==> src/rtl/snn_pkg.sv <==
// Shared definitions for the spiking-network blocks: state encoding for the
// rate decoder, counter ceiling and the common spike/current word width.
package snn_pkg;

    localparam int SNN_W = 8;

    localparam logic [SNN_W-1:0] CNT_MAX = 8'hFF;

    typedef enum logic {
        IDLE = 1'b0,
        RUN  = 1'b1
    } dec_state_t;

    // Increment that sticks at CNT_MAX instead of wrapping.
    function automatic logic [SNN_W-1:0] sat_inc(input logic [SNN_W-1:0] v);
        return (v == CNT_MAX) ? v : v + SNN_W'(1);
    endfunction

endpackage

==> src/rtl/spike_sync.sv <==
// Two-flop synchronizer for an asynchronous pin followed by a registered
// rising-edge detector. A rise on the pin becomes a one-cycle evt pulse
// three clock edges later; a level held high yields a single pulse.
module spike_sync (
    input  logic clk,
    input  logic rst_n,
    input  logic pin,
    output logic evt
);

    logic sync1;
    logic sync2;
    logic sync3;

    // Metastability stages, one history stage and the registered edge pulse.
    always_ff @(posedge clk or negedge rst_n) begin
        if (!rst_n) begin
            sync1 <= 1'b0;
            sync2 <= 1'b0;
            sync3 <= 1'b0;
            evt   <= 1'b0;
        end else begin
            sync1 <= pin;
            sync2 <= sync1;
            sync3 <= sync2;
            evt   <= sync2 & ~sync3;
        end
    end

endmodule

==> src/rtl/spike_rate_decoder.sv <==
// Decodes a raw spike train into a windowed firing rate and the most recent
// inter-spike interval, both in prescaled time ticks.
//
//   state | meaning
//   ------+---------------------------------------------------------------
//   IDLE  | decoding stopped, counters held clear, outputs hold last values
//   RUN   | prescaler ticking, window and ISI counters active
//
// The window length is kept as a down-counter loaded from window_len at each
// window start; the window closes on the tick that finds it at 1.
module spike_rate_decoder
    import snn_pkg::*;
#(
    parameter int PRESCALE = 256
) (
    input  logic             clk,
    input  logic             rst_n,
    input  logic             spike_in,
    input  logic             enable,
    input  logic [SNN_W-1:0] window_len,
    output logic [SNN_W-1:0] rate,
    output logic             rate_valid,
    output logic             ovf,
    output logic [SNN_W-1:0] isi,
    output logic             isi_valid
);

    localparam int PW = $clog2(PRESCALE);
    localparam logic [PW-1:0] PRESC_TOP = PW'(PRESCALE - 1);

    dec_state_t       state;
    dec_state_t       next_state;
    logic             spike_evt;
    logic [PW-1:0]    presc;
    logic             tick;
    logic             win_end;
    logic [SNN_W-1:0] win_rem;
    logic [SNN_W-1:0] spike_cnt;
    logic             ovf_pend;
    logic [SNN_W-1:0] cnt_next;
    logic             ovf_next;
    logic [SNN_W-1:0] isi_cnt;
    logic             have_prev;

    spike_sync u_sync (
        .clk   (clk),
        .rst_n (rst_n),
        .pin   (spike_in),
        .evt   (spike_evt)
    );

    // Prescaler counts down from PRESCALE-1, so its terminal count is the wrap.
    assign tick    = (state == RUN) && (presc == '0);
    assign win_end = tick && (win_rem == SNN_W'(1));

    // State register.
    always_ff @(posedge clk or negedge rst_n) begin
        if (!rst_n) begin
            state <= IDLE;
        end else begin
            state <= next_state;
        end
    end

    // Next state: start on enable with a non-zero window, stop on disable or
    // when a window closes while window_len reads 0.
    always_comb begin
        next_state = state;
        case (state)
            IDLE: begin
                if (enable && (window_len != '0)) begin
                    next_state = RUN;
                end
            end
            RUN: begin
                if (!enable) begin
                    next_state = IDLE;
                end else if (win_end && (window_len == '0)) begin
                    next_state = IDLE;
                end
            end
            default: next_state = IDLE;
        endcase
    end

    // Spike count including this cycle's event, and whether it overflowed.
    always_comb begin
        cnt_next = spike_cnt;
        ovf_next = ovf_pend;
        if (spike_evt) begin
            cnt_next = sat_inc(spike_cnt);
            if (spike_cnt == CNT_MAX) begin
                ovf_next = 1'b1;
            end
        end
    end

    // Prescaler, window counter, ISI counter and registered outputs.
    always_ff @(posedge clk or negedge rst_n) begin
        if (!rst_n) begin
            presc      <= '0;
            win_rem    <= '0;
            spike_cnt  <= '0;
            ovf_pend   <= 1'b0;
            isi_cnt    <= '0;
            have_prev  <= 1'b0;
            rate       <= '0;
            rate_valid <= 1'b0;
            ovf        <= 1'b0;
            isi        <= '0;
            isi_valid  <= 1'b0;
        end else begin
            rate_valid <= 1'b0;
            isi_valid  <= 1'b0;
            if ((state != RUN) || !enable) begin
                // Held clear so the next RUN entry starts a fresh window;
                // a partial window being abandoned is simply dropped here.
                presc     <= PRESC_TOP;
                win_rem   <= window_len;
                spike_cnt <= '0;
                ovf_pend  <= 1'b0;
                isi_cnt   <= '0;
                have_prev <= 1'b0;
            end else begin
                presc <= tick ? PRESC_TOP : presc - PW'(1);

                if (win_end) begin
                    rate       <= cnt_next;
                    ovf        <= ovf_next;
                    rate_valid <= 1'b1;
                    spike_cnt  <= '0;
                    ovf_pend   <= 1'b0;
                    win_rem    <= window_len;
                end else begin
                    spike_cnt <= cnt_next;
                    ovf_pend  <= ovf_next;
                    if (tick) begin
                        win_rem <= win_rem - SNN_W'(1);
                    end
                end

                // A spike on a tick cycle wins: the tick is not counted.
                if (spike_evt) begin
                    if (have_prev) begin
                        isi       <= isi_cnt;
                        isi_valid <= 1'b1;
                    end
                    isi_cnt   <= '0;
                    have_prev <= 1'b1;
                end else if (tick) begin
                    isi_cnt <= sat_inc(isi_cnt);
                end
            end
        end
    end

endmodule

==> config.mk <==
export PLATFORM = asap7
export DESIGN_NAME = spike_rate_decoder
export DESIGN_NICKNAME = d
export VERILOG_FILES = /design/src/rtl/snn_pkg.sv /design/src/rtl/spike_sync.sv /design/src/rtl/spike_rate_decoder.sv
export SDC_FILE = /design/constraint.sdc
export NUM_CORES = 1
export LEC_CHECK = 0
export ABC_AREA = 1
export BUFFER_PORTS_ARGS = -buffer_cell BUFx2_ASAP7_75t_R
export CAP_MARGIN = 10
export CORE_ASPECT_RATIO = 1.75
export CORE_MARGIN = 0.5
export CORE_UTILIZATION = 40
export CORNER = BC
export CTS_CLUSTER_DIAMETER = 25
export DETAILED_ROUTE_END_ITERATION = 6
export GPL_ROUTABILITY_DRIVEN = 0
export PLACE_DENSITY = 0.61
export SYNTH_ARGS = -nofsm -noshare
export SYNTH_HDL_FRONTEND = slang
export SYNTH_HIERARCHICAL = 1
export SYNTH_MINIMUM_KEEP_SIZE = 0
export SYNTH_SLANG_ARGS = --single-unit
==> constraint.sdc <==
# times in ps, capacitances in fF
create_clock -name clk -period 320 [get_ports clk]
set_input_delay 16 -clock clk [delete_from_list [all_inputs] [get_ports clk]]
set_output_delay 16 -clock clk [all_outputs]
set_load 1 [all_outputs]
# Word level (Yosys, flattened, before mapping)
# Cells that the tools add are included.
[word_totals]
word_cells = 71
reg_bits = 58
out_inout_bits = 19
[op_classes]
n_mux = 28
eq_ne = 4
add_sub_neg = 4
bitwise_logic = 4
n_reduce_logical = 15
[op_table]
columns = ["cell", "n"]
rows = [
  ["$mux 8", 13],
  ["$add 8x1->8 const B", 2],
  ["$eq 8x8->1 const B", 2],
  ["$logic_not 8->1", 2],
  ["$sub 8x1->8 const B", 2],
  ["$mux 1", 14],
  ["$eq 8x1->1 const B", 1],
  ["$reduce_bool 8->1", 1],
  ["$reduce_bool 3->1", 2],
  ["$logic_and 1x1->1", 4],
  ["$reduce_and 2->1", 2],
  ["$ne 3x2->1 const B", 1],
  ["$not 1->1", 3],
  ["$reduce_and 3->1", 1],
  ["$pmux 1 s2", 1],
  ["$reduce_bool 2->1", 1],
  ["$and 1x1->1", 1],
  ["$logic_not 1->1", 1],
  ["$logic_or 1x1->1", 1],
]

# Depth between registers and ports, before layout
# Gate-level depths: netlist (run 1).
[depth]
depth_word = 7
ltp_mapped = 9
mapped_depth_nobuf = 8

# Cells and area by module
# The synthesis (run 1) kept the hierarchy.
[by_module_without_submodules]
columns = ["mod", "cells_each", "instances", "area_per_inst_um2"]
rows = [
  ["spike_rate_decoder", 308, 1, 43.550],
  ["spike_sync", 10, 1, 1.910],
]

# Worst setup path after synthesis (run 1)
# No wires, ideal clock.
[synth_timing]
kind = "reg-to-reg"
start = "register win_rem[2]"
end = "register win_rem[6]"
required_ps = 305.0
slack_ps = 125.5
arrival_time_ps = 179.5
stages_incl_launch_ff = 9
setup_ps = 15.0
cell_sequence = "DFFASRHQNx1 NAND2x1 NOR2x1 NAND3x1 OAI21x1 BUFx6f NAND2x2 NAND2x1 AOI21x1"
[synth_via]
elab_chain_len = 4
elab_cells_between_ends = 7
cone_classes = "1 x add/sub; 1 x eq/ne; 3 x mux; 2 x reduce/logical"
[synth_lines]
columns = ["item", "line_no", "source"]
rows = [
  ["start: declaration", "spike_rate_decoder.sv:37", "logic [SNN_W-1:0] win_rem;"],
  ["start signal: assignment", "spike_rate_decoder.sv:119", "win_rem <= window_len;"],
  ["start signal: assignment", "spike_rate_decoder.sv:133", "win_rem <= window_len;"],
  ["start signal: assignment", "spike_rate_decoder.sv:138", "win_rem <= win_rem - SNN_W'(1);"],
  ["$sub 8x1->8 or $eq 8x1->1 (tied branches)", "spike_rate_decoder.sv:138, spike_rate_decoder.sv:54", ""],
  ["$mux 8 or $logic_and 1x1->1 (tied branches)", "spike_rate_decoder.sv:137, spike_rate_decoder.sv:54", ""],
  ["$mux 8", "spike_rate_decoder.sv:127", "if (win_end) begin"],
  ["$mux 8", "spike_rate_decoder.sv:115", "if ((state != RUN) || !enable) begin"],
]
# Parallel ways exist; a longest one is shown, timed or not. The select of a mux whose other input is x is not followed.
# A chain may end at the register's enable or synchronous reset.

# Worst setup path in the final report (run 1)
[layout_timing]
start = "register presc[0]"
end = "register win_rem[1]"
[layout_via]
elab_chain_len = 5
elab_cells_between_ends = 6
cone_classes = "2 x mux; 4 x reduce/logical"
[layout_lines]
columns = ["item", "line_no", "source"]
rows = [
  ["start: declaration", "spike_rate_decoder.sv:34", "logic [PW-1:0] presc;"],
  ["start signal: assignment", "spike_rate_decoder.sv:125", "presc <= tick ? PRESC_TOP : presc - PW'(1);"],
  ["$logic_not 8->1 (*)", "spike_rate_decoder.sv:53", "assign tick = (state == RUN) && (presc == '0);"],
  ["$logic_and 1x1->1 (*)", "spike_rate_decoder.sv:53", ""],
  ["$logic_and 1x1->1", "spike_rate_decoder.sv:54", "assign win_end = tick && (win_rem == SNN_W'(1));"],
  ["$mux 8", "spike_rate_decoder.sv:127", ""],
  ["$mux 8", "spike_rate_decoder.sv:115", ""],
]
# Every way passes the cells marked *; elsewhere a longest branch is shown, timed or not.

==> impl_metrics.csv, run 1 <==
group,metric,value,unit
grt,use_m2,14.4,%
clock_network,htree_levels,3,
grt,use_m4,2.21,%
timing,fin_crit,230,ps
logic_synthesis,ys.flop_type,"DFFASRHQNx1",
clock_network,clk_latency,45,ps
critical_path,critPathArrivalTime,262,ps
floorplan,coreArea,112,sq um
timing,finalHoldViolCount,0,
logic_synthesis,yosysMostFrequentCell,"DFFASRHQNx1",
timing,fmax,4340,MHz
power,p_leak,24.9,nW
timing,finalMaxSlewViolations,0,
logic_synthesis,synthArstFlopShare,100,%
clock_network,numCtsBuffers,9,
power,p_per_area,10700,nW/um^2
clock_network,cts_num_sinks,58,
floorplan,dieWidth,9.06,microns
logic_synthesis,synth-simple-area-share,25.6,%
logic_synthesis,synth_area_leaders,"DFFASRHQNx1, NOR2x1, NAND2x1",
floorplan,fp-row-count,52,
logic_synthesis,syn_avg_cell_area,0.143,sq um
final_layout,stdcell_count,534,
floorplan,die-height,15.1,microns
routing,wl_per_cell,1.30,microns
critical_path,path_max_fanout,15,
critical_path,path_buf_inv,0,
critical_path,regToRegSetupSlack,90,ps
timing,max_slew.worst_pin.slew,190,ps
critical_path,end_kind,"register",
critical_path,crit_type,"reg2reg",
floorplan,initial_core_util,40.5,%
hold_path,hold_depth,4,
critical_path,cp_top_family,"simple AND/OR/NAND/NOR gates",
clock_network,clockBufferDepth,2,
logic_synthesis,synth-xor-area-share,3.18,%
logic_synthesis,synth_top_area_share,48.4,%
routing,drt_wl_total,696,microns
outcome,status,"complete, no violations",
placement,dpl.hpwl,513,microns
routing,drc,0,
grt,grt_pass1_vias,2740,
routing,via_count,2747,
clock_network,ctsRootBufferMaster,"BUFx4",
logic_synthesis,syn_inst,318,
floorplan,die-area,137,sq um
logic_synthesis,synth.distinct_cells,31,
grt,grt_use_m3,15.4,%
clock_network,tritoncts,"done",
floorplan,pin_count,31,
critical_path,start_kind,"register",
routing,first_pass_iters,3,
logic_synthesis,syn_area,45.5,sq um
logic_synthesis,synth_comb_area_leader,"simple AND/OR/NAND/NOR gates",
critical_path,cp.depth,7,
grt,grt_pass1_wl,1200,microns
critical_path,r2r_cells,7,
logic_synthesis,synthTopCellsByCount,"DFFASRHQNx1, INVx1, NOR2x1",
final_layout,layout-drive-gt1-share,25.3,%
final_layout,nets,438,
logic_synthesis,synth_fa_ha_area_share,0,%
logic_synthesis,yosysWarnings,33,
critical_path,required,352,ps
routing,via_per_inst,5.14,
critical_path,crit_path_max_incr_delay,51,ps
critical_path,path_cells,"NAND2x2, NOR2x2, NAND2x2, OAI21x1, OAI21x1, NAND2x1, NAND2x1",
logic_synthesis,synth_compound_area_share,15.6,%
logic_synthesis,synth.largest_area_cell,"DFFASRHQNx1",
routing,dr.first_iter.drc_count,37,
critical_path,critPathSlowestCell,"DFFASRHQNx1",
timing,setup_viol,0,
timing,grt_setup_unrepaired,"no",
hold_path,min_path_type,"in2reg",
logic_synthesis,synth_seq_cells,58,
timing,fin_worst_skew,2.54,ps
timing,slew_headroom,40.7,%
grt,grt_overflow,0,
placement,port_buffers,30,
final_layout,num_antenna_cells,0,
power,total_power,0.594,mW
timing,whs,4.53,ps
final_layout,syn2layout_area_growth,21.7,%
routing,drtAntennaViolNets,0,
logic_synthesis,synth.yosys.seq_area_share,48.4,%
clock_network,cts_resized,0,
grt,gr-usage-all-layers,7.11,%
clock_network,clkTransAtPathRegs,14,ps
grt,grt_max_degree,59,
grt,top_usage_layer,"M3",
power,ir_drop,1.94,mV
placement,dp_cells,502,
run,drv_cap,0,
timing,period_share,71.9,%
timing,tns,0,ps
## cell type report
type                    instances  area (sq um)
clock buffers                  14          1.71
clock inverters                 1        0.0729
fillers                       620          56.9
inverters                      53          2.41
multi-input cells             199          20.1
flip-flops and latches         58          22.0
well taps                     104          3.03
tie cells                      58          2.54
repair buffers                 47          3.43
## final timing paths
kind | startpoint | end
min in group asynchronous | rst_n | rate_valid
min reg2reg | u_sync/sync1 | u_sync/sync2
max | presc[0] | win_rem[1]
min | spike_in | u_sync/sync1
max reg2reg | presc[0] | win_rem[1]
max in group asynchronous | rst_n | presc[7]
## state kept, by name, summed over array words and instances, names as in the netlist
| signal | count |
|---|---|
| state | 1 |
| isi_valid | 1 |
| rate_valid | 1 |
| rate | 8 |
| spike_cnt | 8 |
| isi_cnt | 8 |
| u_sync/sync3 | 1 |
| isi | 8 |
| presc | 8 |
| u_sync/evt | 1 |
| ovf | 1 |
| have_prev | 1 |
| ovf_pend | 1 |
| u_sync/sync2 | 1 |
| u_sync/sync1 | 1 |
| win_rem | 8 |
## logic make-up after synthesis
kind of cell	count (synthesis)
compound gates	67
other cells	2
buf+inv	59
xor+xnor	9
simple gates	123
flops	58
## power by group
part	switching [mW]	total, mW	internal [mW]	leakage [nW]
combinational	0.0644	0.119	0.0542	16.9
sequential	0.0179	0.247	0.229	6.62
clock	0.0961	0.228	0.132	1.43
total	0.178	0.594	0.415	24.9
## per-layer routing
layer,wire length (microns),up-vias
M7,0,-
M5,17,0
M4,33,25
M3,402,64
M6,0,0
M2,242,1522
M1,-,1136
## placed cells by master, fill, tap and decap left out, types with 9 or more instances in the layout
master,Yosys,final
BUFx4,0,9
NAND2x1,42,42
TIEHIx1,2,58
NOR2x1,48,48
DFFASRHQNx1,58,58
AO21x1,20,20
AOI21x1,16,16
BUFx2,1,49
OAI21x1,18,18
INVx1,48,48
## worst min-delay path, cell delays in order
cell   delay [ps]
BUFx2          10
BUFx2          12
BUFx2          12
BUFx2          12
## metrics by stage
| step | instance area (sq um) | utilization (%) | setup WS (ps) |
|---|---|---|---|
| final | 55.3 | 49.3 | 89.8 |
| after global placement | 52.3 | 46.6 | 96.8 |
| after global routing | 55.3 | 49.3 | 81.1 |
| after floorplan | 47.9 | - | 126 |
| after detailed placement | 52.3 | 46.6 | 92.7 |
| after CTS | 55.3 | 49.3 | 90.8 |
## timing repair
action / in CTS / in global routing
setup buffers: 0 / 0
hold buffers: 17 / 0
hold endpoints to repair: 10 / 0
No activity file was read; power rests on OpenSTA's default activity.
==> inputs of run 2 (changes only) <==
Settings changed: PLACE_DENSITY 0.61 to 0.63.
Clock period 320 ps to 210 ps, I/O delays scaled along.
==> run 2 against run 1 <==
Setup slack worse by 82 ps; sequential share of layout area is 1.7 points lower; combinational power is 69% higher; clock skew is 0.88 ps higher; critical path type unchanged.
==> impl_metrics.csv, run 2 (same netlist as run 1, synthesis figures left out) <==
group,metric,value,unit
grt,grt_overflow,0,
power,p_leak,27.2,nW
timing,setup_viol,0,
clock_network,clk_latency,46,ps
routing,via_count,2934,
floorplan,pin_count,31,
clock_network,ctsRootBufferMaster,"BUFx4",
timing,whs,3.45,ps
routing,wl_m3,408,microns
power,p_sw,0.275,mW
timing,slew_headroom,77.6,%
floorplan,coreArea,112,sq um
placement,dp_worst_setup_slack,7.83,ps
run,drv_cap,0,
power,p_comb_share,20.8,%
routing,wl_m2,254,microns
final_layout,layout-drive-gt1-share,29.6,%
clock_network,cts_num_sinks,58,
final_layout,nets,464,
placement,port_buffers,30,
power,p_per_area,16700,nW/um^2
clock_network,clkTransAtPathRegs,15,ps
timing,finalMaxSlewViolations,0,
routing,via_per_inst,5.24,
floorplan,dieWidth,9.06,microns
power,swShare,28.6,%
critical_path,path_max_fanout,12,
routing,first_pass_iters,2,
clock_network,cts_resized,0,
routing,drt_wl_total,726,microns
clock_network,clockBufferDepth,2,
routing,drc,0,
final_layout,num_antenna_cells,0,
power,clockPowerShare,40.6,%
final_layout,stdcell_count,560,
grt,grt_pass1_vias,2905,
power,seq_power_share,38.6,%
critical_path,crit_type,"reg2reg",
routing,drtAntennaViolNets,0,
placement,dpl.hpwl,543,microns
routing,wl_per_cell,1.30,microns
timing,fmax,4940,MHz
power,p_int,0.689,mW
floorplan,die-area,137,sq um
grt,grt_pass1_wl,1270,microns
timing,max_slew.worst_pin.slew,71.6,ps
clock_network,tritoncts,"done",
timing,tns,0,ps
floorplan,die-height,15.1,microns
floorplan,initial_core_util,40.5,%
hold_path,min_path_type,"in2reg",
outcome,status,"complete, no violations",
critical_path,end_kind,"register",
clock_network,numCtsBuffers,9,
timing,fin_worst_skew,3.41,ps
final_layout,postLayoutCoreUtil,51.5,%
critical_path,critPathArrivalTime,242,ps
timing,finalHoldViolCount,0,
timing,fin_crit,202,ps
floorplan,fp-row-count,52,
timing,grt_setup_unrepaired,"no",
grt,gr-usage-all-layers,7.43,%
grt,grt_max_degree,21,
timing,setup_slack,7.61,ps
routing,dr.first_iter.drc_count,17,
final_layout,syn2layout_area_growth,27.1,%
timing,period_share,96.4,%
power,ir_drop,3.56,mV
critical_path,start_kind,"register",
routing,route.m4.wl,40,microns
final_layout,most-common-layout-cells,"DFFASRHQNx1, TIEHIx1, BUFx2",
clock_network,htree_levels,3,
placement,dp_cells,518,
critical_path,required,250,ps
-- run 2: cell count changes in the layout (fill, tap and decap cells not counted), sizes merged --
cell  previous run  this run
BUF             61        88
INV             54        53
-- run 2: stage by stage --
stage	total power [mW]	instance area [sq um]
after floorplan	0.516	47.9
after global placement	0.567	53.7
after detailed placement	0.569	53.7
after CTS	0.967	57.3
after global routing	0.997	57.8
final	0.964	57.8
-- run 2: layer usage --
layer	GRT usage [%]	vias up	share of wire (%)
M3	16.0	102	56
M2	14.9	1625	35
M4	2.27	19	5.5
M1	-	1188	-
M6	0	0	0
M7	0	-	0
M5	2.91	0	3.0
-- run 2: path summary, 6_finish.rpt --
path | startpoint | cells past startpoint | end | slack (ps)
setup / recovery | presc[0] | 7 | rate[4] | 8
hold / removal | window_len[1] | 6 | win_rem[1] | 3
setup reg to reg | presc[0] | 7 | rate[4] | 8
hold reg to reg | u_sync/sync1 | 1 | u_sync/sync2 | 31
max in group asynchronous | rst_n | 5 | isi_cnt[5] | 150
min in group asynchronous | rst_n | 4 | isi_cnt[4] | 4
-- run 2: power by group through the flow --
stage,registers (mW),logic (mW),clock network [mW]
after detailed placement,0.380,0.189,0
after CTS,0.373,0.198,0.396
final,0.372,0.201,0.391
after global routing,0.374,0.213,0.410
after floorplan,0.380,0.135,0
after global placement,0.379,0.188,0
-- run 2: final cells by class --
type / instances / area, sq um
Fill cell: 648 / 54.4
Multi-Input combinational cell: 199 / 20.1
Tie cell: 58 / 2.54
Tap cell: 104 / 3.03
Sequential cell: 58 / 22.0
Clock buffer: 15 / 2.04
Timing Repair Buffer: 73 / 5.63
Inverter: 53 / 2.41
-- run 2: worst max-delay path, cell delays in order (launching register included) --
cell and delay (ps):
DFFASRHQNx1 52, NAND2x2 21, NOR2x2 14, NAND2x2 23, NOR3x2 31, BUFx3 30, NOR2x1 11, AOI21x1 7
-- run 2: timing repair --
action,CTS,global route
setup buffers,0,5
endpoints found under the hold margin,40,0
endpoints found under the setup margin,0,6
hold buffers,22,0
==> inputs of run 3 (changes only) <==
Settings changed: RECOVER_POWER set to 50.
==> run 3 against run 2 <==
Via count hardly changed; clock-buffer cell count unchanged; maximum frequency about the same; largest power group unchanged; non-clock buffer count unchanged; critical endpoint unchanged; sequential cell count unchanged.
==> impl_metrics.csv, run 3 (same netlist as run 1, synthesis figures left out) <==
group,metric,value,unit
outcome,status,"complete, no violations",
placement,port_buffers,30,
final_layout,layout-drive-gt1-share,29.6,%
critical_path,start_kind,"register",
clock_network,clockBufferDepth,2,
routing,drt_wl_total,726,microns
critical_path,critPathSlowestCell,"DFFASRHQNx1",
critical_path,path_max_fanout,12,
hold_path,hold_depth,6,
critical_path,crit_path_start,"presc[0]",
critical_path,critPathArrivalTime,242,ps
timing,setup_slack,7.61,ps
critical_path,worst_path_most_repeated_cell,"NAND2x2",
timing,max_slew.worst_pin.slew,71.6,ps
timing,period_share,96.4,%
clock_network,cts_num_sinks,58,
hold_path,min_path_type,"in2reg",
grt,grt_overflow,0,
final_layout,syn2layout_area_growth,27.0,%
floorplan,fp-row-count,52,
critical_path,cp_top_family,"simple AND/OR/NAND/NOR gates",
floorplan,die-height,15.1,microns
critical_path,cp.depth,7,
clock_network,clk_latency,46,ps
timing,tns,0,ps
placement,dpl.hpwl,543,microns
final_layout,most-common-layout-cells,"DFFASRHQNx1, TIEHIx1, BUFx2",
final_layout,fill_cells,647,
clock_network,ctsRootBufferMaster,"BUFx4",
critical_path,end_kind,"register",
critical_path,crit_type,"reg2reg",
floorplan,die-area,137,sq um
routing,first_pass_iters,2,
critical_path,required,250,ps
clock_network,clkTransAtPathRegs,15,ps
clock_network,tritoncts,"done",
routing,wl_per_cell,1.30,microns
grt,grt_pass1_wl,1270,microns
timing,finalHoldViolCount,0,
placement,dp_worst_setup_slack,7.83,ps
timing,whs,3.45,ps
timing,setup_viol,0,
grt,grt_pass1_vias,2905,
timing,grt_setup_unrepaired,"no",
grt,gr-usage-all-layers,7.43,%
final_layout,nets,464,
floorplan,initial_core_util,40.5,%
clock_network,numCtsBuffers,9,
timing,slew_headroom,77.6,%
critical_path,path_cells,"NAND2x2, NOR2x2, NAND2x2, NOR3x2, BUFx3, NOR2x1, AOI21x1",
critical_path,timing.rr.end,"rate[4]",
timing,fin_worst_skew,3.41,ps
critical_path,r2r_cells,7,
run,drv_cap,0,
critical_path,endpoint,"rate[4]",
clock_network,cts_resized,0,
routing,drtAntennaViolNets,0,
floorplan,pin_count,31,
routing,via_count,2933,
final_layout,num_antenna_cells,0,
hold_path,hold_path.startpoint,"window_len[1]",
final_layout,stdcell_count,560,
critical_path,crit_path_max_incr_delay,52,ps
timing,fin_crit,202,ps
floorplan,dieWidth,9.06,microns
power,p_leak,27.1,nW
critical_path,r2r_start,"presc[0]",
grt,grt_max_degree,21,
floorplan,coreArea,112,sq um
timing,finalMaxSlewViolations,0,
critical_path,path_buf_inv,1,
critical_path,regToRegSetupSlack,8,ps
routing,dr.first_iter.drc_count,17,
routing,drc,0,
power,ir_drop,3.56,mV
placement,dp_cells,518,
routing,via_per_inst,5.24,
timing,fmax,4940,MHz
clock_network,htree_levels,3,
power,p_per_area,16700,nW/um^2
run 3: how the worst min path moves through the flow:
stage / to / slack, ps
6_report: win_rem[1] / 3
3_3_place_gp: u_sync/sync1 / 12
5_1_grt: win_rem[0] / 2
2_1_floorplan: have_prev / -6
3_5_place_dp: u_sync/sync1 / 12
4_1_cts: win_rem[0] / 2
run 3: layout make-up:
class / instances / area [sq um] / share of cell area (%)
Tie cell: 58 / 2.54 / 4.39
Sequential cell: 58 / 22.0 / 38.1
Multi-Input combinational cell: 199 / 20.1 / 34.9
Clock buffer: 15 / 2.04 / 3.53
Timing Repair Buffer: 73 / 5.60 / 9.69
Inverter: 53 / 2.41 / 4.17
Tap cell: 104 / 3.03 / 5.25
run 3: stage by stage:
step | area, sq um | util (%) | power, mW
after detailed placement | 53.7 | 47.9 | 0.569
final | 57.8 | 51.5 | 0.964
after floorplan | 47.9 | - | 0.516
after global routing | 57.8 | 51.5 | 0.996
after CTS | 57.3 | 51.1 | 0.967
after global placement | 53.7 | 47.9 | 0.567
run 3: per-layer routing:
| layer | global-route usage, % | vias to the layer above | wire length [microns] |
|---|---|---|---|
| M4 | 2.27 | 19 | 40 |
| M1 | - | 1188 | - |
| M2 | 14.9 | 1626 | 254 |
| M6 | 0 | 0 | 0 |
| M3 | 16.0 | 100 | 408 |
| M7 | 0 | - | 0 |
| M5 | 2.91 | 0 | 22 |
run 3: what timing repair did:
action	in CTS	in global routing
hold buffers	22	0
setup buffers	0	5
endpoints found under the setup margin	0	6
endpoints found under the hold margin	40	0
run 3: where the power goes:
group          switching [mW]  internal [mW]
Sequential             0.0242          0.348
Combinational           0.106         0.0948
Clock                   0.146          0.246
Total                   0.275          0.689
run 3: worst register-to-register path: cells and delay by family (launching register included):
kind | cells | stage delay, ps
AOI/OAI and AO/OA | 1 | 7
and+or+nand+nor | 5 | 103
DFF | 1 | 52
buffers and inverters | 1 | 34
